### src/rtl/mem_responder.sv
// mem_responder: memory-side responder for the control unit's stage-2 memory
// strobes. A single read or write request is accepted in IDLE. The block then
// runs an async-SRAM cycle (SETUP, ACCESS with wait states, HOLD) and stalls
// the pipeline until HOLD, where done pulses for one cycle.
// Optional feature macro: MEM_RESP_EXT_WAIT_EN. It adds the ext_wait_n input
// and the TIMEOUT parameter. Once the wait-state counter expires, ACCESS is
// extended while ext_wait_n is low, for at most TIMEOUT cycles.
module mem_responder #(
  parameter int unsigned WIDTH       = 8,
  parameter int unsigned ADDR_WIDTH  = 16,
  parameter int unsigned WAIT_STATES = 1
`ifdef MEM_RESP_EXT_WAIT_EN
  ,
  parameter int unsigned TIMEOUT     = 64
`endif
) (
  input  logic                  clk,
  input  logic                  reset_n,
  input  logic                  mem_read,
  input  logic                  mem_write,
  input  logic [ADDR_WIDTH-1:0] addr,
  input  logic [WIDTH-1:0]      wdata,
  output logic [WIDTH-1:0]      rdata,
  output logic                  done,
  output logic                  stall,
  output logic                  err,
  input  logic                  err_clr,
  output logic [ADDR_WIDTH-1:0] sram_addr,
  output logic [WIDTH-1:0]      sram_dq_out,
  output logic                  sram_dq_oe,
  input  logic [WIDTH-1:0]      sram_dq_in,
  output logic                  sram_ce_n,
  output logic                  sram_oe_n,
  output logic                  sram_we_n
`ifdef MEM_RESP_EXT_WAIT_EN
  ,
  input  logic                  ext_wait_n
`endif
);

  typedef enum logic [1:0] {
    IDLE   = 2'd0,
    SETUP  = 2'd1,
    ACCESS = 2'd2,
    HOLD   = 2'd3
  } state_t;

  localparam logic [3:0] WaitLoad = 4'(WAIT_STATES);

  state_t     state, state_nxt;
  logic [3:0] wait_cnt;
  logic       dir_rd;
  logic       req_one, req_both;
  logic       cnt_zero;
  logic       ext_hold, ext_timeout;
  logic       access_done;

  assign req_one     = mem_read ^ mem_write;
  assign req_both    = mem_read & mem_write;
  assign cnt_zero    = (wait_cnt == '0);
  assign access_done = (state == ACCESS) && cnt_zero && !ext_hold;

`ifdef MEM_RESP_EXT_WAIT_EN
  localparam int unsigned ExtW = $clog2(TIMEOUT + 2);
  logic [ExtW-1:0] ext_cnt;

  // Count extension cycles spent in ACCESS after the wait-state counter expires.
  always_ff @(posedge clk or negedge reset_n) begin
    if (!reset_n) begin
      ext_cnt <= '0;
    end else if (state == IDLE) begin
      ext_cnt <= '0;
    end else if (ext_hold) begin
      ext_cnt <= ext_cnt + 1'b1;
    end
  end
`endif

  // Decide whether the external wait input extends ACCESS or has timed out.
  always_comb begin
    ext_hold    = 1'b0;
    ext_timeout = 1'b0;
`ifdef MEM_RESP_EXT_WAIT_EN
    if ((state == ACCESS) && cnt_zero && !ext_wait_n) begin
      if (ext_cnt == ExtW'(TIMEOUT)) ext_timeout = 1'b1;
      else                           ext_hold    = 1'b1;
    end
`endif
  end

  // State register.
  always_ff @(posedge clk or negedge reset_n) begin
    if (!reset_n) state <= IDLE;
    else          state <= state_nxt;
  end

  // Next-state logic: IDLE -> SETUP -> ACCESS (wait states) -> HOLD -> IDLE.
  always_comb begin
    state_nxt = state;
    case (state)
      IDLE:    if (req_one) state_nxt = SETUP;
      SETUP:   state_nxt = ACCESS;
      ACCESS:  if (access_done) state_nxt = HOLD;
      HOLD:    state_nxt = IDLE;
      default: state_nxt = IDLE;
    endcase
  end

  // SRAM strobes, done and stall, decoded from state and captured direction.
  always_comb begin
    sram_ce_n  = 1'b1;
    sram_oe_n  = 1'b1;
    sram_we_n  = 1'b1;
    sram_dq_oe = 1'b0;
    done       = 1'b0;
    stall      = 1'b0;
    case (state)
      IDLE: stall = req_one;
      SETUP: begin
        sram_ce_n = 1'b0;
        stall     = 1'b1;
        if (dir_rd) sram_oe_n  = 1'b0;
        else        sram_dq_oe = 1'b1;
      end
      ACCESS: begin
        sram_ce_n = 1'b0;
        stall     = 1'b1;
        if (dir_rd) begin
          sram_oe_n = 1'b0;
        end else begin
          sram_we_n  = 1'b0;
          sram_dq_oe = 1'b1;
        end
      end
      HOLD: begin
        sram_ce_n  = 1'b0;
        sram_dq_oe = !dir_rd;
        done       = 1'b1;
      end
      default: ;
    endcase
  end

  // Capture the request on accept, run the wait-state counter and latch read data.
  always_ff @(posedge clk or negedge reset_n) begin
    if (!reset_n) begin
      sram_addr   <= '0;
      sram_dq_out <= '0;
      dir_rd      <= 1'b0;
      wait_cnt    <= '0;
      rdata       <= '0;
    end else begin
      if ((state == IDLE) && req_one) begin
        sram_addr   <= addr;
        sram_dq_out <= wdata;
        dir_rd      <= mem_read;
        wait_cnt    <= WaitLoad;
      end else if ((state == ACCESS) && !cnt_zero) begin
        wait_cnt <= wait_cnt - 1'b1;
      end
      if (access_done && dir_rd) begin
        rdata <= ext_timeout ? '1 : sram_dq_in;
      end
    end
  end

  // Sticky error: simultaneous requests or wait timeout; a new error beats err_clr.
  always_ff @(posedge clk or negedge reset_n) begin
    if (!reset_n) begin
      err <= 1'b0;
    end else if (((state == IDLE) && req_both) || ext_timeout) begin
      err <= 1'b1;
    end else if (err_clr) begin
      err <= 1'b0;
    end
  end

endmodule

### config.mk
export PLATFORM = asap7
export DESIGN_NAME = mem_responder
export DESIGN_NICKNAME = d
export VERILOG_FILES = /design/src/rtl/mem_responder.sv
export SDC_FILE = /design/constraint.sdc
export NUM_CORES = 1
export LEC_CHECK = 0
export ABC_AREA = 1
export BUFFER_PORTS_ARGS = -buffer_cell BUFx3_ASAP7_75t_R
export CORE_MARGIN = 0.75
export CORE_UTILIZATION = 50
export CORNER = BC
export DETAILED_ROUTE_END_ITERATION = 12
export PLACE_DENSITY = 0.79
export SYNTH_ARGS = -nofsm -noshare
export SYNTH_HDL_FRONTEND = slang
export SYNTH_SLANG_ARGS = --single-unit
### constraint.sdc
# times in ps, capacitances in fF
create_clock -name clk -period 315 [get_ports clk]
set_input_delay 0 -clock clk [delete_from_list [all_inputs] [get_ports clk]]
set_output_delay 0 -clock clk [all_outputs]
set_load 10 [all_outputs]
==> run summary, run 1 <==
critical path launch point type - flip-flop
final setup vio count - 0
Placement Setup Slack - 127 ps
maximum vdd drop - 5.65 mV
overall power - 0.00142 W
Tcrit/Tclk final - 65.2%
Initial Utilization - 51.5%
pwr/cell area - 29,900 nW/µm²
top-count cell post-synth - NAND2x1
Slew Limit Fails - 0
Remaining DRCs - 0
TNS Setup - 0 ps
Hold Violations, Final - 0
Max-Cap Viols - 0
CP Capture Type - flip-flop
CP Data Required Time - 340 ps
core area - 58.4 µm²
first-pass GRT wire length - 1070 µm
Synth Cell Area - 30.0 µm²
Root Buffer - BUFx2
cell taking the most area after synthesis - DFFASRHQNx1
Commonest cells post-synth - NAND2x1, DFFASRHQNx1, INVx1, OAI21x1
M3 WL - 335 µm
routed wl M4 - 55 µm
post-CTS setup buffer count - 0
Max Clk Rate - 4870 MHz
Worst-Skew Late Latency - 39 ps
Initial DRT Pass Iterations - 2
via count - 2,520
P&R area growth vs syn - 58.6%
Area contributors post-synth - DFFASRHQNx1, NAND2x1, OAI21x1, INVx1, NAND3x1
Worst EP arrival - 230 ps
CP Max Fanout - 46
final worst slack - 109 ps
Inserted Diodes - 0
starting DRC count in detailed routing - 7
Remaining Overflow, GRT - 0
post-route ant nets - 0
Crit Path Class - flip-flop to flip-flop
CTS Hold Bufs - 103
register area share after synthesis - 50.5%
Yosys reg bits - 40
Placer Congestion - 0.548
Post-synth top flop - DFFASRHQNx1
Max Clock Skew - 3.56 ps
clock buffer depth - 2
outcome - completed
post-synthesis cell count - 202
Die W - 9.25 µm
Yosys cell types - 23
nets - 461
fraction of layout cells with a size suffix above 1 - 48.1%
IO Count - 76
Rel. slew slack - 57.8%
clock sinks - 40
Routed WL - 628 µm
clk slew on worst S/H paths - 26 ps
Overall Global Routing Usage - 9.60%
worst hold path class - primary input to asynchronous set/reset pin
Avg Cell Area, Syn - 0.149 µm²
vias in the first global route - 2,457
vias per cell - 5.25
HPWL Detailed - 407 µm
die area - 85.6 µm²
port buffer count - 75
min Tclk post-route - 206 ps
M2 Wirelength - 212 µm
worst slew pin tran - 135 ps
share of the synthesized area in the top cell type - 50.5%
DR WL/cell - 1.31 µm
Synth warnings - 1
height of the die - 9.25 µm
Leak - 25.2 nW
Post-CTS Resized - 0
Cell Rows - 28
CTS tree - built
Post-synth ARST share - 100%
H-tree depth - 2
pin count of the biggest net entering global routing - 47
Num CTS Buffers - 5
RSZ-0062 raised after global routing - no
[cells by family (layout without fill, tap and decap cells)]
kind of cell           count (synthesis)  count (layout)  share of synthesized area, %
AO/OA/AOI/OAI                         40              40                          14.8
XOR/XNOR                               4               4                          2.13
buffers and inverters                 50             233                          9.61
flip-flops                            40              40                          50.5
other                                  1              40                         0.146
AND/OR/NAND/NOR                       67              67                          22.9
[layout by cell type, fill, tap and decap left out, drive strengths merged, types with 3 or more instances in the layout]
cell type / instances
AO21: 8
AOI21: 4
BUF: 192
DFFASRHQN: 40
INV: 41
NAND2: 46
NAND3: 8
NOR2: 7
OAI21: 27
TIEHI: 40
XOR2: 3
[report_power, final]
| part | switching [W] | internal, W |
|---|---|---|
| registers | 0.0000926 | 0.000321 |
| clock network | 0.0000595 | 0.0000470 |
| logic | 0.000596 | 0.000306 |
[layout make-up]
| cell class | instances | area, µm² |
|---|---|---|
| tie cells | 40 | 1.75 |
| clock buffers | 7 | 0.671 |
| well taps | 56 | 1.63 |
| multi-input cells | 111 | 12.0 |
| fillers | 256 | 10.7 |
| inverters | 41 | 1.84 |
| repair buffers | 185 | 14.7 |
| flip-flops and latches | 40 | 15.2 |
[stage by stage]
stage	std cells	hold slack, ps	util, %	cell area [µm²]
5_1_grt	480	2.05	81.6	47.7
6_report	480	3.10	81.6	47.7
3_3_place_gp	364	14.3	66.9	39.0
2_1_floorplan	241	-16.9	-	31.8
3_5_place_dp	364	14.6	66.9	39.0
4_1_cts	474	-14.9	80.9	47.2
[state kept, by name (all words and copies together) (netlist names)]
name         cells
dir_rd           1
state            2
err              1
sram_dq_out      8
wait_cnt         4
sram_addr       16
rdata            8
[routing by layer]
metal	track usage, %	vias up	part of all wire, %
M6	0	0	0
M3	21.2	131	53
M4	3.59	42	8.8
M5	3.12	0	3.8
M2	18.7	1336	34
M1	-	1011	-
M7	0	-	0
[worst max-delay path: stages, from the launching register on]
cell         delay (ps)
DFFASRHQNx1          70
NAND2x2              13
AOI21x1              26
BUFx6f               38
NAND2x1              10
BUFx2                17
OAI21x1               5
[path summary, 6_finish.rpt]
path	startpoint	endpoint	slack [ps]	cells after the start
max in group asynchronous	reset_n	rdata[7]	281	3
hold / removal	reset_n	sram_addr[6]	3	3
hold reg to reg	sram_dq_out[1]	sram_dq_out[1]	38	1
setup reg to reg	state[1]	sram_dq_out[3]	109	6
setup / recovery	state[1]	sram_dq_out[3]	109	6
min in group clk	mem_write	err	4	4
(Power assumes the default switching activity.)
==> run 2: changes to the inputs <==
Settings changed: CORE_UTILIZATION 50 to 47, PLACE_DENSITY 0.79 to 0.78.
Clock period 315 ps to 180 ps, I/O delays scaled along.
==> run 2 against run 1 <==
  * Via count increased by 0.63%
  * Sequential share of layout area decreased by 0.36 points
  * Die area increased by 5.3%
  * Clock-buffer cell count unchanged
  * Non-clock buffer count increased by 4
  * Clock power increased by 73%
  * Worst hold slack got worse by 0.74 ps
  * Critical path type unchanged
  * Highest routed layer unchanged
  * Maximum frequency increased by 21%
==> run summary, run 2 (synthesis results as in run 1) <==
outcome - completed
M3 Use GR - 20.2% (-0.95 points)
largest registers in the final layout - sram_addr x16, rdata x8, sram_dq_out x8
clock buffer depth - 2 (unchanged)
grt M2 use - 18.7% (-0.053 points)
H-tree depth - 2 (unchanged)
Max Clk Rate - 5870 MHz (+21%)
area of the multi-input gates - 12.0 µm² (unchanged)
clock sinks - 40 (unchanged)
final setup vio count - 0 (unchanged)
vias in the first global route - 2,488 (+1.3%)
Hold Violations, Final - 0 (unchanged)
Max-Cap Viols - 0 (unchanged)
CP max-delay cell - DFFASRHQNx1
Initial DRT Pass Iterations - 2 (unchanged)
M4 Track Usage GR - 3.45% (-0.14 points)
min Tclk post-route - 170 ps (-35.3 ps)
height of the die - 9.50 µm (+2.6%)
worst slew pin tran - 132 ps (-3.35 ps)
Die W - 9.50 µm (+2.6%)
clk slew on worst S/H paths - 26 ps (about the same)
TNS Setup - 0 ps (unchanged)
maximum vdd drop - 9.85 mV (+74%)
Root Buffer - BUFx2
Remaining DRCs - 0 (unchanged)
Initial Utilization - 48.3% (-3.1 points)
FF-to-FF path depth - 7 (+1)
number of fill cells - 300 (+17%)
CTS tree - built
P&R area growth vs syn - 60.4%
core area - 62.2 µm² (+6.5%)
Worst-Skew Late Latency - 37 ps (about the same)
first-pass GRT wire length - 1080 µm (+0.75%)
starting DRC count in detailed routing - 28 (+21)
die area - 90.2 µm² (+5.3%)
Finished Cell Area - 48.2 µm² (+1.1%)
Overall Global Routing Usage - 9.25% (-0.35 points)
Remaining Overflow, GRT - 0 (unchanged)
Inserted Diodes - 0 (unchanged)
Num CTS Buffers - 5 (unchanged)
Slew Limit Fails - 0 (unchanged)
Crit Path Class - flip-flop to flip-flop
post-route ant nets - 0 (unchanged)
Leak - 24.7 nW (-1.9%)
CP Max Fanout - 16 (-65%)
M2 Wirelength - 200 µm (-5.7%)
IO Count - 76 (unchanged)
Routed WL - 644 µm (+2.5%)
CP Capture Type - flip-flop
Placer Congestion - 0.510 (-7.0%)
DR WL/cell - 1.33 µm (+1.3%)
commonest non-fill, non-tap cells in the layout - BUFx2, BUFx3, NAND2x1
fraction of layout cells with a size suffix above 1 - 48.6% (+0.48 points)
vias per cell - 5.22 (-0.61%)
RSZ-0062 raised after global routing - no
worst path cell trace - BUFx6f > INVx4 > NAND2x2 > NOR2x2 > NAND3x1 > BUFx2 > NAND2x1
most common cell after layout, fill and taps aside - BUFx2
Largest Register - sram_addr
critical path launch point type - flip-flop
Most Used Layer, Global Route - M3
max FFs per register - 16 (unchanged)
Rel. slew slack - 58.8% (+1.0 points)
CP Data Required Time - 206 ps (-134 ps)
max incr delay on CP - 55 ps (-15 ps)
Tcrit/Tclk final - 94.6% (+29 points)
Reg area - 15.2 µm² (unchanged)
pwr/cell area - 52,000 nW/µm² (+74%)
HPWL Detailed - 386 µm (-5.3%)
pin count of the biggest net entering global routing - 41 (-13%)
routed wl M4 - 70 µm (+27%)
worst hold path class - primary input to asynchronous set/reset pin
port buffer count - 75 (unchanged)
Cell Rows - 29 (+3.6%)
Max Clock Skew - 2.63 ps (-0.937 ps)
Area after DPL - 39.4 µm² (+0.82%)
Worst EP arrival - 196 ps (-35 ps)
M3 WL - 348 µm (+3.9%)
nets - 465 (+0.87%)
via count - 2,536 (+0.63%)
## run 2: changes by cell type in the layout (fill, tap and decap cells not counted), sizes merged
cell and delta:
BUF +4
## run 2: where the power goes
group / switching, W / internal, W / total (W)
Combinational: 0.00108 / 0.000548 / 0.00163
Clock: 0.000101 / 0.0000821 / 0.000183
Sequential: 0.000134 / 0.000562 / 0.000696
Total: 0.00131 / 0.00119 / 0.00251
## run 2: worst max-delay path, delay by kind of cell (launching register included)
kind | cells | cell delay, ps
buffers and inverters | 3 | 44
DFF | 1 | 55
and+or+nand+nor | 4 | 54
## run 2: through the flow
step / cells / setup slack, ps / hold slack, ps / power, W / utilization (%)
2_1_floorplan: 241 / 22.8 / -16.9 / 0.00193 / -
3_3_place_gp: 369 / 13.6 / 14.2 / 0.00223 / 63.3
3_5_place_dp: 369 / 11.9 / 14.5 / 0.00224 / 63.3
4_1_cts: 478 / 2.88 / -3.96 / 0.00249 / 76.5
5_1_grt: 486 / 4.80 / 3.19 / 0.00258 / 77.6
6_report: 486 / 9.77 / 2.36 / 0.00251 / 77.6
## run 2: what timing repair did
item,in CTS,in global routing
hold buffers,101,7
resized for setup,0,0
setup endpoints to repair,1,12
setup buffers,1,1
endpoints found under the hold margin,74,7
## run 2: area by class of cell
cell class	instances	area share (%)
Sequential cell	40	31.5
Inverter	41	3.81
Tap cell	58	3.51
Clock buffer	7	1.39
Multi-Input combinational cell	111	24.8
Timing Repair Buffer	189	31.4
Tie cell	40	3.63
## run 2: path summary, 6_finish.rpt
path / startpoint / end / slack (ps)
min in group clk: mem_write / err / 7
worst min register to register: sram_addr[8] / sram_addr[8] / 38
worst max register to register: state[1] / rdata[4] / 10
worst min-delay path: reset_n / sram_addr[1] / 2
max in group asynchronous: reset_n / dir_rd / 146
worst max-delay path: state[1] / rdata[4] / 10
## run 2: layer usage
layer | part of all wire, % | vias to the layer above
M1 | - | 1019
M2 | 31 | 1315
M3 | 54 | 166
M4 | 11 | 36
M5 | 3.7 | 0
M6 | 0 | 0
M7 | 0 | -
==> run 3: changes to the inputs <==
Settings changed: BUFFER_PORTS_ARGS -buffer_cell BUFx3_ASAP7_75t_R to -buffer_cell BUFx2_ASAP7_75t_R, GPL_ROUTABILITY_DRIVEN set to 1.
==> run 3 against run 2 <==
  * Final cell count shrank 0.21%
  * Final area fell by 2.4%
  * Setup slack better by 0.095 ps
  * Die area unchanged
  * Register-to-register slack about the same
  * Power fell by 2.2%
  * Critical path type unchanged
  * Critical endpoint is now sram_dq_out[4]
==> run summary, run 3 (synthesis results as in run 1) <==
CP max-delay cell - DFFASRHQNx1
port buffer count - 75 (unchanged)
Rel. slew slack - 58.0% (-0.77 points)
Die W - 9.50 µm (unchanged)
vias per cell - 5.31 (+1.8%)
pwr/cell area - 52,100 nW/µm² (+0.15%)
fraction of layout cells with a size suffix above 1 - 48.5% (-0.12 points)
clk slew on worst S/H paths - 25 ps (about the same)
Tcrit/Tclk final - 94.5% (about the same)
first-pass GRT wire length - 1080 µm (unchanged)
Hold Slack - 1.55 ps (-0.807 ps)
HPWL Detailed - 399 µm (+3.5%)
Routed WL - 638 µm (-0.93%)
Max-Cap Viols - 0 (unchanged)
final worst slack - 9.87 ps (+0.0951 ps)
Placer Congestion - 0.503 (-1.4%)
pin count of the biggest net entering global routing - 41 (unchanged)
vias in the first global route - 2,538 (+2.0%)
core area - 62.2 µm² (unchanged)
Placement Setup Slack - 11.1 ps (-0.809 ps)
outcome - completed
CP Capture Type - flip-flop
commonest non-fill, non-tap cells in the layout - BUFx2, NAND2x1, INVx1, DFFASRHQNx1, TIEHIx1
Remaining DRCs - 0 (unchanged)
RSZ-0062 raised after global routing - no
maximum vdd drop - 12.2 mV (+24%)
CP Data Required Time - 205 ps (about the same)
critical path launch point type - flip-flop
DR WL/cell - 1.32 µm (-0.73%)
final setup vio count - 0 (unchanged)
clock sinks - 40 (unchanged)
starting DRC count in detailed routing - 12 (-57%)
Remaining Overflow, GRT - 0 (unchanged)
Inserted Diodes - 0 (unchanged)
CP delay by family, top - buffers and inverters
via count - 2,576 (+1.6%)
Post-CTS Resized - 0 (unchanged)
Root Buffer - BUFx2
Crit Path Class - flip-flop to flip-flop
die area - 90.2 µm² (unchanged)
most common cell after layout, fill and taps aside - BUFx2
Worst EP arrival - 195 ps (about the same)
Slew Limit Fails - 0 (unchanged)
r2r setup slk - 10 ps (about the same)
Cell Rows - 29 (unchanged)
P&R area growth vs syn - 56.6%
Reg area - 15.2 µm² (unchanged)
min Tclk post-route - 170 ps (-0.0951 ps)
Overall Global Routing Usage - 9.25% (about the same)
H-tree depth - 2 (unchanged)
Largest Register - sram_addr
Max Clk Rate - 5880 MHz (about the same)
max incr delay on CP - 49 ps (-5 ps)
height of the die - 9.50 µm (unchanged)
CTS tree - built
Leak - 23.9 nW (-3.2%)
worst slew pin tran - 134 ps (+2.45 ps)
CP Max Fanout - 29 (+13)
Initial DRT Pass Iterations - 4 (+2)
largest registers in the final layout - sram_addr x16, rdata x8, sram_dq_out x8
Initial Utilization - 48.3% (unchanged)
max FFs per register - 16 (unchanged)
TNS Setup - 0 ps (unchanged)
nets - 464 (-0.22%)
IO Count - 76 (unchanged)
clock buffer depth - 2 (unchanged)
Max Clock Skew - 3.25 ps (+0.627 ps)
number of fill cells - 300 (unchanged)
Worst Path Buf+Inv - 3 (unchanged)
worst hold path class - primary input to asynchronous set/reset pin
Num CTS Buffers - 5 (unchanged)
Worst-Skew Late Latency - 38 ps (about the same)
post-route ant nets - 0 (unchanged)
worst path cell trace - BUFx3 > NAND2x2 > AOI21x1 > BUFx6f > NAND2x1 > BUFx2 > OAI21x1
area of the multi-input gates - 12.0 µm² (unchanged)
Hold Violations, Final - 0 (unchanged)
==> run 3: cell count changes in the layout (fill, tap and decap cells not counted) <==
cell	delta
BUFx2	+73
BUFx3	-74
==> run 3: what timing repair did <==
| action | CTS | global route |
|---|---|---|
| endpoints found under the setup margin | 2 | 0 |
| endpoints found under the hold margin | 74 | 2 |
| hold buffers | 104 | 2 |
| setup buffers | 3 | 0 |
==> run 3: power breakdown <==
| part | switching [W] | total (W) | internal [W] |
|---|---|---|---|
| registers | 0.000131 | 0.000693 | 0.000562 |
| logic | 0.00108 | 0.00157 | 0.000490 |
| clock network | 0.000101 | 0.000184 | 0.0000821 |
==> run 3: worst reg2reg max path: stages, from the launching register on <==
cell	delay, ps
DFFASRHQNx1	49
BUFx3	18
NAND2x2	8
AOI21x1	16
BUFx6f	28
NAND2x1	17
BUFx2	16
OAI21x1	5
==> run 3: layout make-up <==
type,instances,area share (%)
multi-input cells,111,25.4
well taps,58,3.59
clock buffers,7,1.43
inverters,41,3.90
tie cells,40,3.72
flip-flops and latches,40,32.2
repair buffers,188,29.7
==> run 3: final timing paths <==
path / start / endpoint / cells after the start
setup / recovery: state[0] / sram_dq_out[4] / 7
hold / removal: reset_n / sram_addr[2] / 3
setup reg to reg: state[0] / sram_dq_out[4] / 7
hold reg to reg: sram_addr[6] / sram_addr[6] / 1
max in group asynchronous: reset_n / sram_addr[14] / 3
min in group clk: sram_dq_in[0] / rdata[0] / 5
==> run 3: stage by stage <==
| stage | std cells | util (%) | area (µm²) | power [W] |
|---|---|---|---|---|
| 2_1_floorplan | 241 | - | 31.8 | 0.00193 |
| 3_3_place_gp | 369 | 61.7 | 38.3 | 0.00215 |
| 3_5_place_dp | 369 | 61.7 | 38.3 | 0.00217 |
| 4_1_cts | 483 | 75.5 | 46.9 | 0.00245 |
| 5_1_grt | 485 | 75.7 | 47.0 | 0.00253 |
| 6_report | 485 | 75.7 | 47.0 | 0.00245 |
==> run 3: routing by layer <==
metal	part of all wire, %	routed length, µm	global-route usage, %	up-vias
M1	-	-	-	1017
M4	11	68	3.59	39
M7	0	0	0	-
M5	3.3	21	2.16	0
M2	33	211	18.3	1369
M6	0	0	0	0
M3	53	336	20.7	151
